**src/rtl/mem_arbiter.sv**
```systemverilog
// mem_arbiter: arbitrates an instruction-fetch port and a data port onto a
// single-port memory with one outstanding access, bounded wait and fairness.
module mem_arbiter #(
    parameter int TIMEOUT = 255,
    parameter int DSTREAK = 4
) (
    input  logic        clk,
    input  logic        rst,
    input  logic        if_req,
    input  logic [15:0] if_addr,
    output logic [15:0] if_data,
    output logic        if_ack,
    input  logic        d_re,
    input  logic        d_we,
    input  logic [15:0] d_addr,
    input  logic [15:0] d_wdata,
    output logic [15:0] d_rdata,
    output logic        d_ack,
    output logic        err,
    output logic [15:0] mem_addr,
    output logic [15:0] mem_wdata,
    output logic        mem_re,
    output logic        mem_we,
    input  logic [15:0] mem_rdata,
    input  logic        mem_rdy
);

    // Streak counter must hold DSTREAK and be at least 3 bits wide.
    localparam int SW_RAW = $clog2(DSTREAK + 1);
    localparam int SW     = (SW_RAW < 3) ? 3 : SW_RAW;
    // Wait counter must hold TIMEOUT.
    localparam int WW_RAW = $clog2(TIMEOUT + 1);
    localparam int WW     = (WW_RAW < 1) ? 1 : WW_RAW;

    localparam logic [15:0] ERR_DATA = 16'hFFFF;

    typedef enum logic [1:0] {
        IDLE    = 2'd0,
        IF_WAIT = 2'd1,
        D_WAIT  = 2'd2,
        ACK     = 2'd3
    } state_t;

    state_t         state;
    logic [SW-1:0]  streak;
    logic [WW-1:0]  wcnt;

    logic           d_req;
    logic           d_bad;
    logic           streak_ok;
    logic           grant_d;
    logic           grant_if;
    logic           in_wait;
    logic           timeout_hit;

    assign d_req       = d_re | d_we;
    assign d_bad       = d_re & d_we;
    assign streak_ok   = (streak < SW'(DSTREAK));
    // Data wins unless it has used up its streak while a fetch waits.
    assign grant_d     = d_req & (streak_ok | ~if_req);
    assign grant_if    = if_req & ~grant_d;
    assign in_wait     = (state == IF_WAIT) || (state == D_WAIT);
    // True on the edge that would make this the TIMEOUT-th wait cycle.
    assign timeout_hit = (wcnt == WW'(TIMEOUT - 1));

    // Track consecutive data grants made while a fetch is pending.
    always_ff @(posedge clk or posedge rst) begin
        if (rst) begin
            streak <= '0;
        end else if (state == IDLE) begin
            if (!if_req) begin
                streak <= '0;
            end else if (grant_d) begin
                if (streak_ok) begin
                    streak <= streak + SW'(1);
                end
            end else begin
                streak <= '0;
            end
        end
    end

    // Count cycles spent waiting on the memory for the current access.
    always_ff @(posedge clk or posedge rst) begin
        if (rst) begin
            wcnt <= '0;
        end else if (state == IDLE) begin
            wcnt <= '0;
        end else if (in_wait) begin
            wcnt <= wcnt + WW'(1);
        end
    end

    // Main controller: grant, strobe the memory, collect data, pulse ack.
    always_ff @(posedge clk or posedge rst) begin
        if (rst) begin
            state     <= IDLE;
            if_data   <= '0;
            if_ack    <= 1'b0;
            d_rdata   <= '0;
            d_ack     <= 1'b0;
            err       <= 1'b0;
            mem_addr  <= '0;
            mem_wdata <= '0;
            mem_re    <= 1'b0;
            mem_we    <= 1'b0;
        end else begin
            if_ack <= 1'b0;
            d_ack  <= 1'b0;
            err    <= 1'b0;
            unique case (state)
                IDLE: begin
                    if (grant_d) begin
                        if (d_bad) begin
                            state   <= ACK;
                            d_ack   <= 1'b1;
                            err     <= 1'b1;
                            d_rdata <= ERR_DATA;
                        end else begin
                            state     <= D_WAIT;
                            mem_addr  <= d_addr;
                            mem_wdata <= d_wdata;
                            mem_re    <= d_re & ~d_we;
                            mem_we    <= d_we & ~d_re;
                        end
                    end else if (grant_if) begin
                        state    <= IF_WAIT;
                        mem_addr <= if_addr;
                        mem_re   <= 1'b1;
                        mem_we   <= 1'b0;
                    end
                end
                IF_WAIT: begin
                    if (mem_rdy) begin
                        state   <= ACK;
                        if_ack  <= 1'b1;
                        if_data <= mem_rdata;
                        mem_re  <= 1'b0;
                        mem_we  <= 1'b0;
                    end else if (timeout_hit) begin
                        state   <= ACK;
                        if_ack  <= 1'b1;
                        err     <= 1'b1;
                        if_data <= ERR_DATA;
                        mem_re  <= 1'b0;
                        mem_we  <= 1'b0;
                    end
                end
                D_WAIT: begin
                    if (mem_rdy) begin
                        state <= ACK;
                        d_ack <= 1'b1;
                        // Stores complete without touching load data.
                        if (!mem_we) begin
                            d_rdata <= mem_rdata;
                        end
                        mem_re <= 1'b0;
                        mem_we <= 1'b0;
                    end else if (timeout_hit) begin
                        state   <= ACK;
                        d_ack   <= 1'b1;
                        err     <= 1'b1;
                        d_rdata <= ERR_DATA;
                        mem_re  <= 1'b0;
                        mem_we  <= 1'b0;
                    end
                end
                ACK: begin
                    state <= IDLE;
                end
                default: begin
                    state <= IDLE;
                end
            endcase
        end
    end

endmodule

```
**config.mk**
```make
export PLATFORM = ihp-sg13g2
export DESIGN_NAME = mem_arbiter
export DESIGN_NICKNAME = d
export VERILOG_FILES = /design/src/rtl/mem_arbiter.sv
export SDC_FILE = /design/constraint.sdc
export NUM_CORES = 1
export LEC_CHECK = 0
export BUFFER_PORTS_ARGS = -buffer_cell sg13g2_buf_4
export CORE_UTILIZATION = 46
export DETAILED_ROUTE_END_ITERATION = 10
export GPL_TIMING_DRIVEN = 0
export PLACE_DENSITY = 0.78
export SLEW_MARGIN = 20
export SYNTH_ARGS = -nofsm -noshare
export SYNTH_HDL_FRONTEND = slang
export SYNTH_SLANG_ARGS = --single-unit
```
**constraint.sdc**
```tcl
create_clock -name clk -period 2.03 [get_ports clk]
set_input_delay 0.406 -clock clk [delete_from_list [all_inputs] [get_ports clk]]
set_output_delay 0.406 -clock clk [all_outputs]
set_load 0.03 [all_outputs]
```
# ---- Word-level counts from Yosys, hierarchy flattened
# Cells that the tools add are included.
dict set report word_totals {
  wordCells 94
  input_bits 70
  register_bits 82
}
dict set report op_classes {
  order_cmp 1
  eq_ne 13
  n_reduce_logical 15
  addsub 2
  n_mux 39
  bitwise 12
}
# op count
set ops {}
lappend ops {{$mux 16} 9}
lappend ops {{$pmux 16 s2} 1}
lappend ops {{$mux 8} 2}
lappend ops {{$mux 1} 15}
lappend ops {{$ne 3x3->1 const B} 5}
lappend ops {{$reduce_bool 2->1} 5}
lappend ops {{$mux 3} 3}
lappend ops {{$add 8x1->8 const B} 1}
lappend ops {{$eq 8x8->1 const B} 1}
lappend ops {{$mux 2} 4}
lappend ops {{$pmux 1 s2} 4}
lappend ops {{$ne 2x2->1 const B} 3}
lappend ops {{$pmux 2 s3} 1}
lappend ops {{$reduce_and 2->1} 3}
lappend ops {{$reduce_and 3->1} 2}
lappend ops {{$and 1x1->1} 5}
lappend ops {{$not 1->1} 5}
lappend ops {{$reduce_and 5->1} 1}
lappend ops {{$eq 2x2->1 const B} 2}
lappend ops {{$reduce_and 4->1} 1}
lappend ops {{$add 3x1->3 const B} 1}
lappend ops {{$lt 3x3->1 const B} 1}
lappend ops {{$ne 3x1->1 const B} 1}
lappend ops {{$eq 2x1->1 const B} 1}
lappend ops {{other kinds (4)} 5}

# ---- Longest topological paths before layout
# Gate-level depths: netlist (run 1).
dict set report depth {
  depth_word 8
  depth_mapped 8
  depth_no_buf 5
}

# ---- Worst setup path after synthesis (run 1)
# OpenSTA, ideal clock, no wires.
dict set report synth_path {
  kind {input to register}
  start {input port d_re}
  end {register mem_addr[0]}
  required_ns 1.908
  path_slack_ns 0.727
  arrival_ns 1.181
  path_stages 6
  setup_ns 0.122
  path_cell_list {nor2_1 -> nand2_1 -> nand3_1 -> buf_1 -> buf_2 -> mux2_1}
}
dict set report synth_between {
  elab_chain_cells 6
  word_cells_on_any_way 9
  classes_between {eq/ne (1); mux (1); bitwise (5); reduce/logical (2)}
}
# element line
set synth_lines {}
lappend synth_lines {{start, declared} 13} ;# input logic d_re,
lappend synth_lines {{$or 1x1->1} 56} ;# assign d_req = d_re | d_we;
lappend synth_lines {{$and 1x1->1} 60} ;# assign grant_d = d_req & (streak_ok | ~if_req);
lappend synth_lines {{$not 1->1} 61} ;# assign grant_if = if_req & ~grant_d;
lappend synth_lines {{$and 1x1->1} 61}
lappend synth_lines {{$reduce_bool 2->1 (no source line)} -}
lappend synth_lines {{$reduce_and 3->1 (no source line)} -}
lappend synth_lines {{end signal, assigned} 121} ;# mem_addr <= d_addr;
lappend synth_lines {{end signal, assigned} 128} ;# mem_addr <= if_addr;
lappend synth_lines {{end, declared} 20} ;# output logic [15:0] mem_addr,
# Several ways; a longest one is shown, not always the timed one.
# A chain may end at the register's enable or synchronous reset.

# ---- Worst setup path in the final report (run 1)
dict set report layout_path {
  start {register wcnt[1]}
  end {register d_rdata[6]}
}
dict set report layout_between {
  elab_chain_cells 3
}
# element line
set layout_lines {}
lappend layout_lines {{start, declared} 46} ;# logic [WW-1:0] wcnt;
lappend layout_lines {{start signal, assigned} 90} ;# wcnt <= wcnt + WW'(1);
lappend layout_lines {{$eq 8x8->1} 64} ;# assign timeout_hit = (wcnt == WW'(TIMEOUT - 1));
lappend layout_lines {{$ne 3x3->1 (no source line)} -}
lappend layout_lines {{$reduce_and 5->1 (no source line)} -}
lappend layout_lines {{end signal, assigned} 155} ;# d_rdata <= mem_rdata;
lappend layout_lines {{end, declared} 17} ;# output logic [15:0] d_rdata,
# No other way between the ends.

==> results of run 1 <==
## flip-flops by register name, indices dropped and copies added (netlist names)
| name | cells |
|---|---|
| d_rdata | 16 |
| if_data | 16 |
| mem_addr | 16 |
| mem_wdata | 16 |
| wcnt | 8 |
| streak | 3 |
| state | 2 |
| d_ack | 1 |
| err | 1 |
| if_ack | 1 |
| mem_re | 1 |
| mem_we | 1 |
## layout make-up
cell class / instances / area share (%)
inverter: 24 / 1.397
buffer: 16 / 2.047
multi-input combinational: 209 / 26.08
sequential: 82 / 42.36
clock inverter: 14 / 0.8035
timing repair buffer: 165 / 23.19
clock buffer: 17 / 4.132
## routing by layer
| metal | vias to the layer above | GRT usage [%] | wire, um |
|---|---|---|---|
| Metal1 | 1572 | - | - |
| Metal2 | 1347 | 21.36 | 8220 |
| Metal3 | 46 | 12.80 | 6449 |
| Metal4 | 0 | 0 | 186 |
| Metal5 | - | 0 | 0 |
## worst max-delay path: cells and delay by family (launching register included)
kind            cells  cell delay [ns]
compound gates      2             0.34
buf+inv             3             0.41
flops               1             0.22
mux                 1             0.21
simple gates        2             0.42
## cells in the mapped netlist (5+ instances only)
cell             number
sg13g2_nand3_1        8
sg13g2_or2_1         10
sg13g2_dfrbpq_1      82
sg13g2_buf_1         10
sg13g2_a21oi_1       30
sg13g2_mux2_2         6
sg13g2_mux2_1        58
sg13g2_or2_2          9
sg13g2_nor3_1         9
sg13g2_inv_1         24
sg13g2_nand2b_1       5
sg13g2_nand2_1       15
sg13g2_nor2_1        26
sg13g2_o21ai_1       14
## logic make-up after synthesis
group / count (synthesis) / synth area share (%)
buffers and inverters: 40 / 4.766
AOI/OAI and AO/OA: 46 / 6.230
xor gates and xnor gates: 1 / 0.2130
and+or+nand+nor: 98 / 12.65
DFF: 82 / 58.95
muxes: 64 / 17.20
## worst paths after layout
check / endpoint / slack [ns] / depth (start not counted)
worst max-delay path: d_rdata[6] / 0.32 / 8
max in group asynchronous: d_rdata[6] / 1.11 / 5
worst max register to register: d_rdata[6] / 0.32 / 8
min in group asynchronous: wcnt[7] / 0.44 / 3
worst min-delay path: if_data[11] / 0.25 / 3
worst min register to register: if_data[13] / 0.29 / 2
## through the flow
step	instances	area, um2	total power, mW	setup WS (ns)	util, %
global placement	469	8820	5.926	0.3560	61.98
floorplan	331	6817	4.844	0.7020	-
CTS	527	9484	7.095	0.3253	66.65
finish	527	9484	7.040	0.3158	66.65
detailed placement	496	9016	6.035	0.3236	63.36
global route	527	9484	7.364	0.2161	66.65
## where the power goes
part / switching, mW / total [mW] / internal, mW
clock: 0.436 / 1.05 / 0.614
combinational: 1.32 / 2.59 / 1.27
sequential: 0.264 / 3.40 / 3.13
total: 2.02 / 7.04 / 5.02
==> run summary, run 1 <==
YOSYS
-------------------------------------------------------------------------------------------
Top cells by area, synth                                                       sg13g2_dfrbpq_1 59%, sg13g2_mux2_1 15%, sg13g2_a21oi_1 4.0%
Synthesized area per cell                                                         20.59 um2
Main synth FF type                                                             sg13g2_dfrbpq_1
Register bit count reported by yosys                                                     82
Synthesized net count                                                                   401
Number of warnings reported in the yosys synthesis log                                    1
Sequential fraction of the synthesis area                                            58.95%
Number of library cell types mapped by synthesis                                         29
Cell area after technology mapping                                                 6815 um2
Fraction of post-synthesis cell area in the top cell type by area                    58.95%
Biggest area consumer among synthesized cells                                  sg13g2_dfrbpq_1
Post-Synthesis Cells                                                                    331

WORST SETUP PATH
-------------------------------------------------------------------------------------------
Critical path's slowest cell                                                   sg13g2_nor4_2
Max Fanout on Critical Path                                                               8
Worst Setup End Kind                                                              flip-flop
Class of the most critical setup path                                            reg -> reg
Crit path required time                                                             2.24 ns
Critical path, cell by cell                                                    nand4_1, nor4_2, o21ai_1, a22oi_1, buf_8, buf_16, buf_1, mux2_1
Origin of the critical flop-to-flop path                                            wcnt[1]
Arrival time worst endpoint                                                         1.93 ns
Launch point of the critical path                                                   wcnt[1]
Crit path largest cell delay                                                        0.28 ns
Worst Setup Start Kind                                                            flip-flop

CLOCK TREE
-------------------------------------------------------------------------------------------
Count of buffers added by post-CTS timing repair for setup                                0
Root buffer selected by CTS                                                    sg13g2_buf_4
Total number of clock tree sinks                                                         82
Hold_buf cts                                                                              0
H-tree levels                                                                             4
Register clock-pin slew on the reported worst setup and hold paths                  0.03 ns
Cts bufs inserted                                                                        17
TritonCTS clock tree                                                                   done
Later-pin clock latency in the skew report                                          0.33 ns
Post_cts resized                                                                          0
Clock Path Buffers                                                                        2

CELLS AND AREA
-------------------------------------------------------------------------------------------
Most common cell after layout, fill and taps aside                             sg13g2_buf_4
Area Overhead vs Synth                                                               39.16%
Leading cell types in the layout, fill and taps excluded                       142 x sg13g2_buf_4, 82 x sg13g2_dfrbpq_1, 58 x sg13g2_mux2_1
Total area of multi-input combinational cells                                      2473 um2
Fraction of layout cells with a size suffix above 1                                  34.35%
FILL cells                                                                              637
Reg area                                                                           4017 um2
ANT cells                                                                                 0
Fin nets                                                                                585

TIMING
-------------------------------------------------------------------------------------------
Final hold violations                                                                     0
Sum of negative setup slack                                                            0 ns
Number of pins with negative max-slew slack in the final report                           0
F_max                                                                             583.4 MHz
Minimum clock period after layout                                                  1.714 ns
Max-fanout violation count                                                                1
Worst-margin pin slew                                                             0.2761 ns
Unrepaired setup endpoints after global routing                                          no
Final setup viols                                                                         0
Hold Slack                                                                        0.2521 ns
Clock tree skew after final layout                                              0.005706 ns
Final clock period utilization by the worst path                                     84.44%
Worst slew margin relative to its limit                                              88.99%

GLOBAL ROUTING
-------------------------------------------------------------------------------------------
First-pass GRT wire length                                                         22.69 mm
Number of antenna violations at the first check in global routing                         0
Largest net degree at the start of global routing                                        17
Grt total ovfl                                                                            0
Global-route usage over all layers                                                   8.313%
Vias in the first global route                                                         3166

ROUTING
-------------------------------------------------------------------------------------------
Remaining DRCs                                                                            0
Count of antenna-violating nets left after detailed routing                               0
Routed wire per std cell                                                           28.19 um
Number of design-rule violations left by the first detailed-router iteration            214
Final wirelength                                                                   14.86 mm
Total vias in the final route                                                          2965
Via-to-Cell Ratio                                                                     5.626
DRT Pass-1 Iters                                                                          4

OUTCOME
-------------------------------------------------------------------------------------------
Violated checks                                                                max-fanout violations
Status                                                                         complete, but fails checks

FLOORPLANNING
-------------------------------------------------------------------------------------------
Row count                                                                                31
Tapcells inserted                                                                         0
Overall die area                                                                  24560 um2
Die boundary width                                                                 156.7 um
DIE HEIGHT                                                                         156.7 um
Starting density of the core                                                         47.89%
Number of top-level pins                                                                139
Area of the core                                                                  14230 um2

PWR
-------------------------------------------------------------------------------------------
P per Cell Area                                                                742.3 nW/um2
Worst supply voltage drop on vdd                                                   9.184 mV
LEAKAGE                                                                            385.1 nW

PLACEMENT
-------------------------------------------------------------------------------------------
Weighted congestion at the end of routability-driven global placement                0.5090
Hpwl dp                                                                            12.14 mm
Count of buffers from port buffering                                                    138

WORST HOLD PATH
-------------------------------------------------------------------------------------------
Worst Hold Class                                                                  in -> reg
Origin of the worst min-delay path                                             mem_rdata[11]

FLOW RUN
-------------------------------------------------------------------------------------------
Number of violations of the max-capacitance limit                                         0

(Power assumes the default switching activity.)
==> run 2: changes to the inputs <==
==> constraint.sdc (replaced) <==
create_clock -name clk -period 1.5 [get_ports clk]
set_input_delay 0.3 -clock clk [delete_from_list [all_inputs] [get_ports clk]]
set_output_delay 0.3 -clock clk [all_outputs]
set_load 0.03 [all_outputs]
==> run 2 against run 1 <==
Against the previous run:
- the flow still finishes with violations (max-fanout violations)
- clock power up 35%
- final area increased by 1.2%
- sequential share of layout area down 0.50 points
- critical path type unchanged
- largest power group unchanged
==> run summary, run 2 (synthesis gave the netlist of run 1 again) <==
CELLS AND AREA
-------------------------------------------------------------------------------------------
Fraction of layout cells with a size suffix above 1                                  35.06%   +0.72 points
Most common cell after layout, fill and taps aside                             sg13g2_buf_4
Area Overhead vs Synth                                                               40.89%
Leading cell types in the layout, fill and taps excluded                       145 x sg13g2_buf_4, 81 x sg13g2_dfrbpq_1, 58 x sg13g2_mux2_1
Post-Layout Inst Area                                                              9602 um2   +1.2%
ANT cells                                                                                 0   unchanged
FILL cells                                                                              627   -1.6%
Final core occ                                                                       67.47%   +0.83 points
Fin nets                                                                                597   +2.1%
Layout Cells excl Fill                                                                  539   +2.3%

PLACEMENT
-------------------------------------------------------------------------------------------
Weighted congestion at the end of routability-driven global placement                0.5090   unchanged
Cell area after placement                                                          9016 um2   unchanged
Count of buffers from port buffering                                                    138   unchanged
Hpwl dp                                                                            12.14 mm   unchanged
Total placed cells including tap cells                                                  496   unchanged

ROUTING
-------------------------------------------------------------------------------------------
Routed wire per std cell                                                           28.12 um   -0.27%
Count of antenna-violating nets left after detailed routing                               0   unchanged
Total Metal3 wirelength after detailed routing                                     6.493 mm   +0.68%
Remaining DRCs                                                                            0   unchanged
Total vias in the final route                                                          3045   +2.7%
Final wirelength                                                                   15.15 mm   +2.0%
DRT Metal2 WL                                                                      8.378 mm   +1.9%
Via-to-Cell Ratio                                                                     5.649   +0.41%
Number of design-rule violations left by the first detailed-router iteration            223   +4.2%
Metal4 WL                                                                            282 um   +52%
DRT Pass-1 Iters                                                                          4   unchanged

TIMING
-------------------------------------------------------------------------------------------
Final setup viols                                                                         0   unchanged
Final clock period utilization by the worst path                                     95.66%   +11 points
Minimum clock period after layout                                                  1.435 ns   -0.2793 ns
Sum of negative setup slack                                                            0 ns   unchanged
Max-fanout violation count                                                                1   unchanged
Final hold violations                                                                     0   unchanged
F_max                                                                             696.9 MHz   +19%
Clock tree skew after final layout                                              0.005841 ns   +0.0001349 ns
Number of pins with negative max-slew slack in the final report                           0   unchanged
Worst slew margin relative to its limit                                              89.84%   +0.84 points
Worst-margin pin slew                                                             0.2549 ns   -0.02119 ns

FLOORPLANNING
-------------------------------------------------------------------------------------------
Starting density of the core                                                         47.89%   unchanged
Overall die area                                                                  24560 um2   unchanged
Area of the core                                                                  14230 um2   unchanged
Tapcells inserted                                                                         0   unchanged
DIE HEIGHT                                                                         156.7 um   unchanged
Die boundary width                                                                 156.7 um   unchanged
Row count                                                                                31   unchanged
Number of top-level pins                                                                139   unchanged

PWR
-------------------------------------------------------------------------------------------
Internal power                                                                     6.841 mW   +36%
Worst supply voltage drop on vdd                                                   12.97 mV   +41%
Switching pwr                                                                      2.749 mW   +36%
Fraction of power consumed by sequential logic                                        47.9%   -0.3 points
LEAKAGE                                                                            379.4 nW   -1.5%
Sw Share                                                                             28.66%   about the same
P per Cell Area                                                                998.8 nW/um2   +35%
Final Total Pwr                                                                    9.590 mW   +36%
Clock power share                                                                     14.8%   about the same
Relative contribution of combinational cells to total power                           37.2%   +0.4 points

CLOCK TREE
-------------------------------------------------------------------------------------------
TritonCTS clock tree                                                                   done
Later-pin clock latency in the skew report                                          0.33 ns   about the same
Total number of clock tree sinks                                                         82   unchanged
Root buffer selected by CTS                                                    sg13g2_buf_4
H-tree levels                                                                             4   unchanged
Cts bufs inserted                                                                        17   unchanged
Register clock-pin slew on the reported worst setup and hold paths                  0.03 ns   about the same
Clock Path Buffers                                                                        2   unchanged

GLOBAL ROUTING
-------------------------------------------------------------------------------------------
Number of antenna violations at the first check in global routing                         0   unchanged
Grt total ovfl                                                                            0   unchanged
Global-route usage over all layers                                                   8.358%   +0.045 points
Largest net degree at the start of global routing                                        17   unchanged
First-pass GRT wire length                                                         22.80 mm   +0.51%
Vias in the first global route                                                         3193   +0.85%

WORST SETUP PATH
-------------------------------------------------------------------------------------------
Class of the most critical setup path                                            reg -> reg
Arrival time worst endpoint                                                         1.65 ns   -0.28 ns
Max Fanout on Critical Path                                                               8   unchanged
Crit path required time                                                             1.71 ns   -0.53 ns
Worst Setup End Kind                                                              flip-flop
Origin of the critical flop-to-flop path                                            wcnt[3]
Launch point of the critical path                                                   wcnt[3]
Worst Setup Start Kind                                                            flip-flop

WORST HOLD PATH
-------------------------------------------------------------------------------------------
Origin of the worst min-delay path                                             mem_rdata[9]
Worst Hold Class                                                                  in -> reg

OUTCOME
-------------------------------------------------------------------------------------------
Violated checks                                                                max-fanout violations
Status                                                                         complete, but fails checks

FLOW RUN
-------------------------------------------------------------------------------------------
Number of violations of the max-capacitance limit                                         0   unchanged

## run 2: changes by cell type in the layout (fill, tap and decap cells not counted), sizes merged
cell / previous run / this run
buf: 198 / 210
## run 2: path summary, 6_finish.rpt
path	endpoint	slack (ns)	cells after the start
hold / removal	if_data[9]	0.15	3
min in group asynchronous	wcnt[7]	0.32	3
setup / recovery	d_rdata[0]	0.07	8
hold reg to reg	if_data[13]	0.29	2
setup reg to reg	d_rdata[0]	0.07	8
max in group asynchronous	d_rdata[0]	0.66	5
## run 2: power groups by stage
stage	Clock, mW	Sequential [mW]	Combinational (mW)
detailed placement	0	4.62	3.54
floorplan	0	5.34	1.22
finish	1.42	4.60	3.57
CTS	1.44	4.60	3.56
global route	1.53	4.68	3.82
global placement	0	4.60	3.42
## run 2: worst max-delay path, stage by stage, from the launching register on
cell	delay, ns
sg13g2_dfrbpq_1	0.21
sg13g2_nand4_1	0.15
sg13g2_nor4_2	0.18
sg13g2_o21ai_1	0.16
sg13g2_a22oi_1	0.15
sg13g2_buf_8	0.11
sg13g2_buf_16	0.07
sg13g2_buf_4	0.12
sg13g2_mux2_1	0.17
## run 2: cell type report
type                       count  area, um2  area share [%]
clock buffer                  17      391.9           4.082
buffer                        15      186.9           1.946
clock inverter                14      76.20          0.7937
multi-input combinational    209       2473           25.76
inverter                      24      132.5           1.379
sequential                    82       4019           41.86
timing repair buffer         178       2322           24.19
## run 2: metrics by stage
stage                     hold slack, ns  setup slack (ns)
after floorplan                   0.2702            0.2458
after global placement            0.2789          -0.06800
after detailed placement          0.2805           -0.2064
after CTS                         0.1350           0.03421
after global routing              0.1181          -0.01191
final                             0.1504           0.06514
## run 2: layer usage
| metal | share of wire [%] | global-route usage [%] | up-vias |
|---|---|---|---|
| Metal1 | - | - | 1594 |
| Metal2 | 55 | 21.51 | 1385 |
| Metal3 | 43 | 12.85 | 66 |
| Metal4 | 1.9 | 0 | 0 |
| Metal5 | 0 | 0 | - |
## run 2: what timing repair did
action / 4_1_cts / 5_1_grt
setup buffers: 1 / 12
hold buffers: 0 / 0
pin swaps: 1 / 5
hold endpoints to repair: 0 / 0
setup endpoints to repair: 13 / 32
resized for setup: 3 / 6
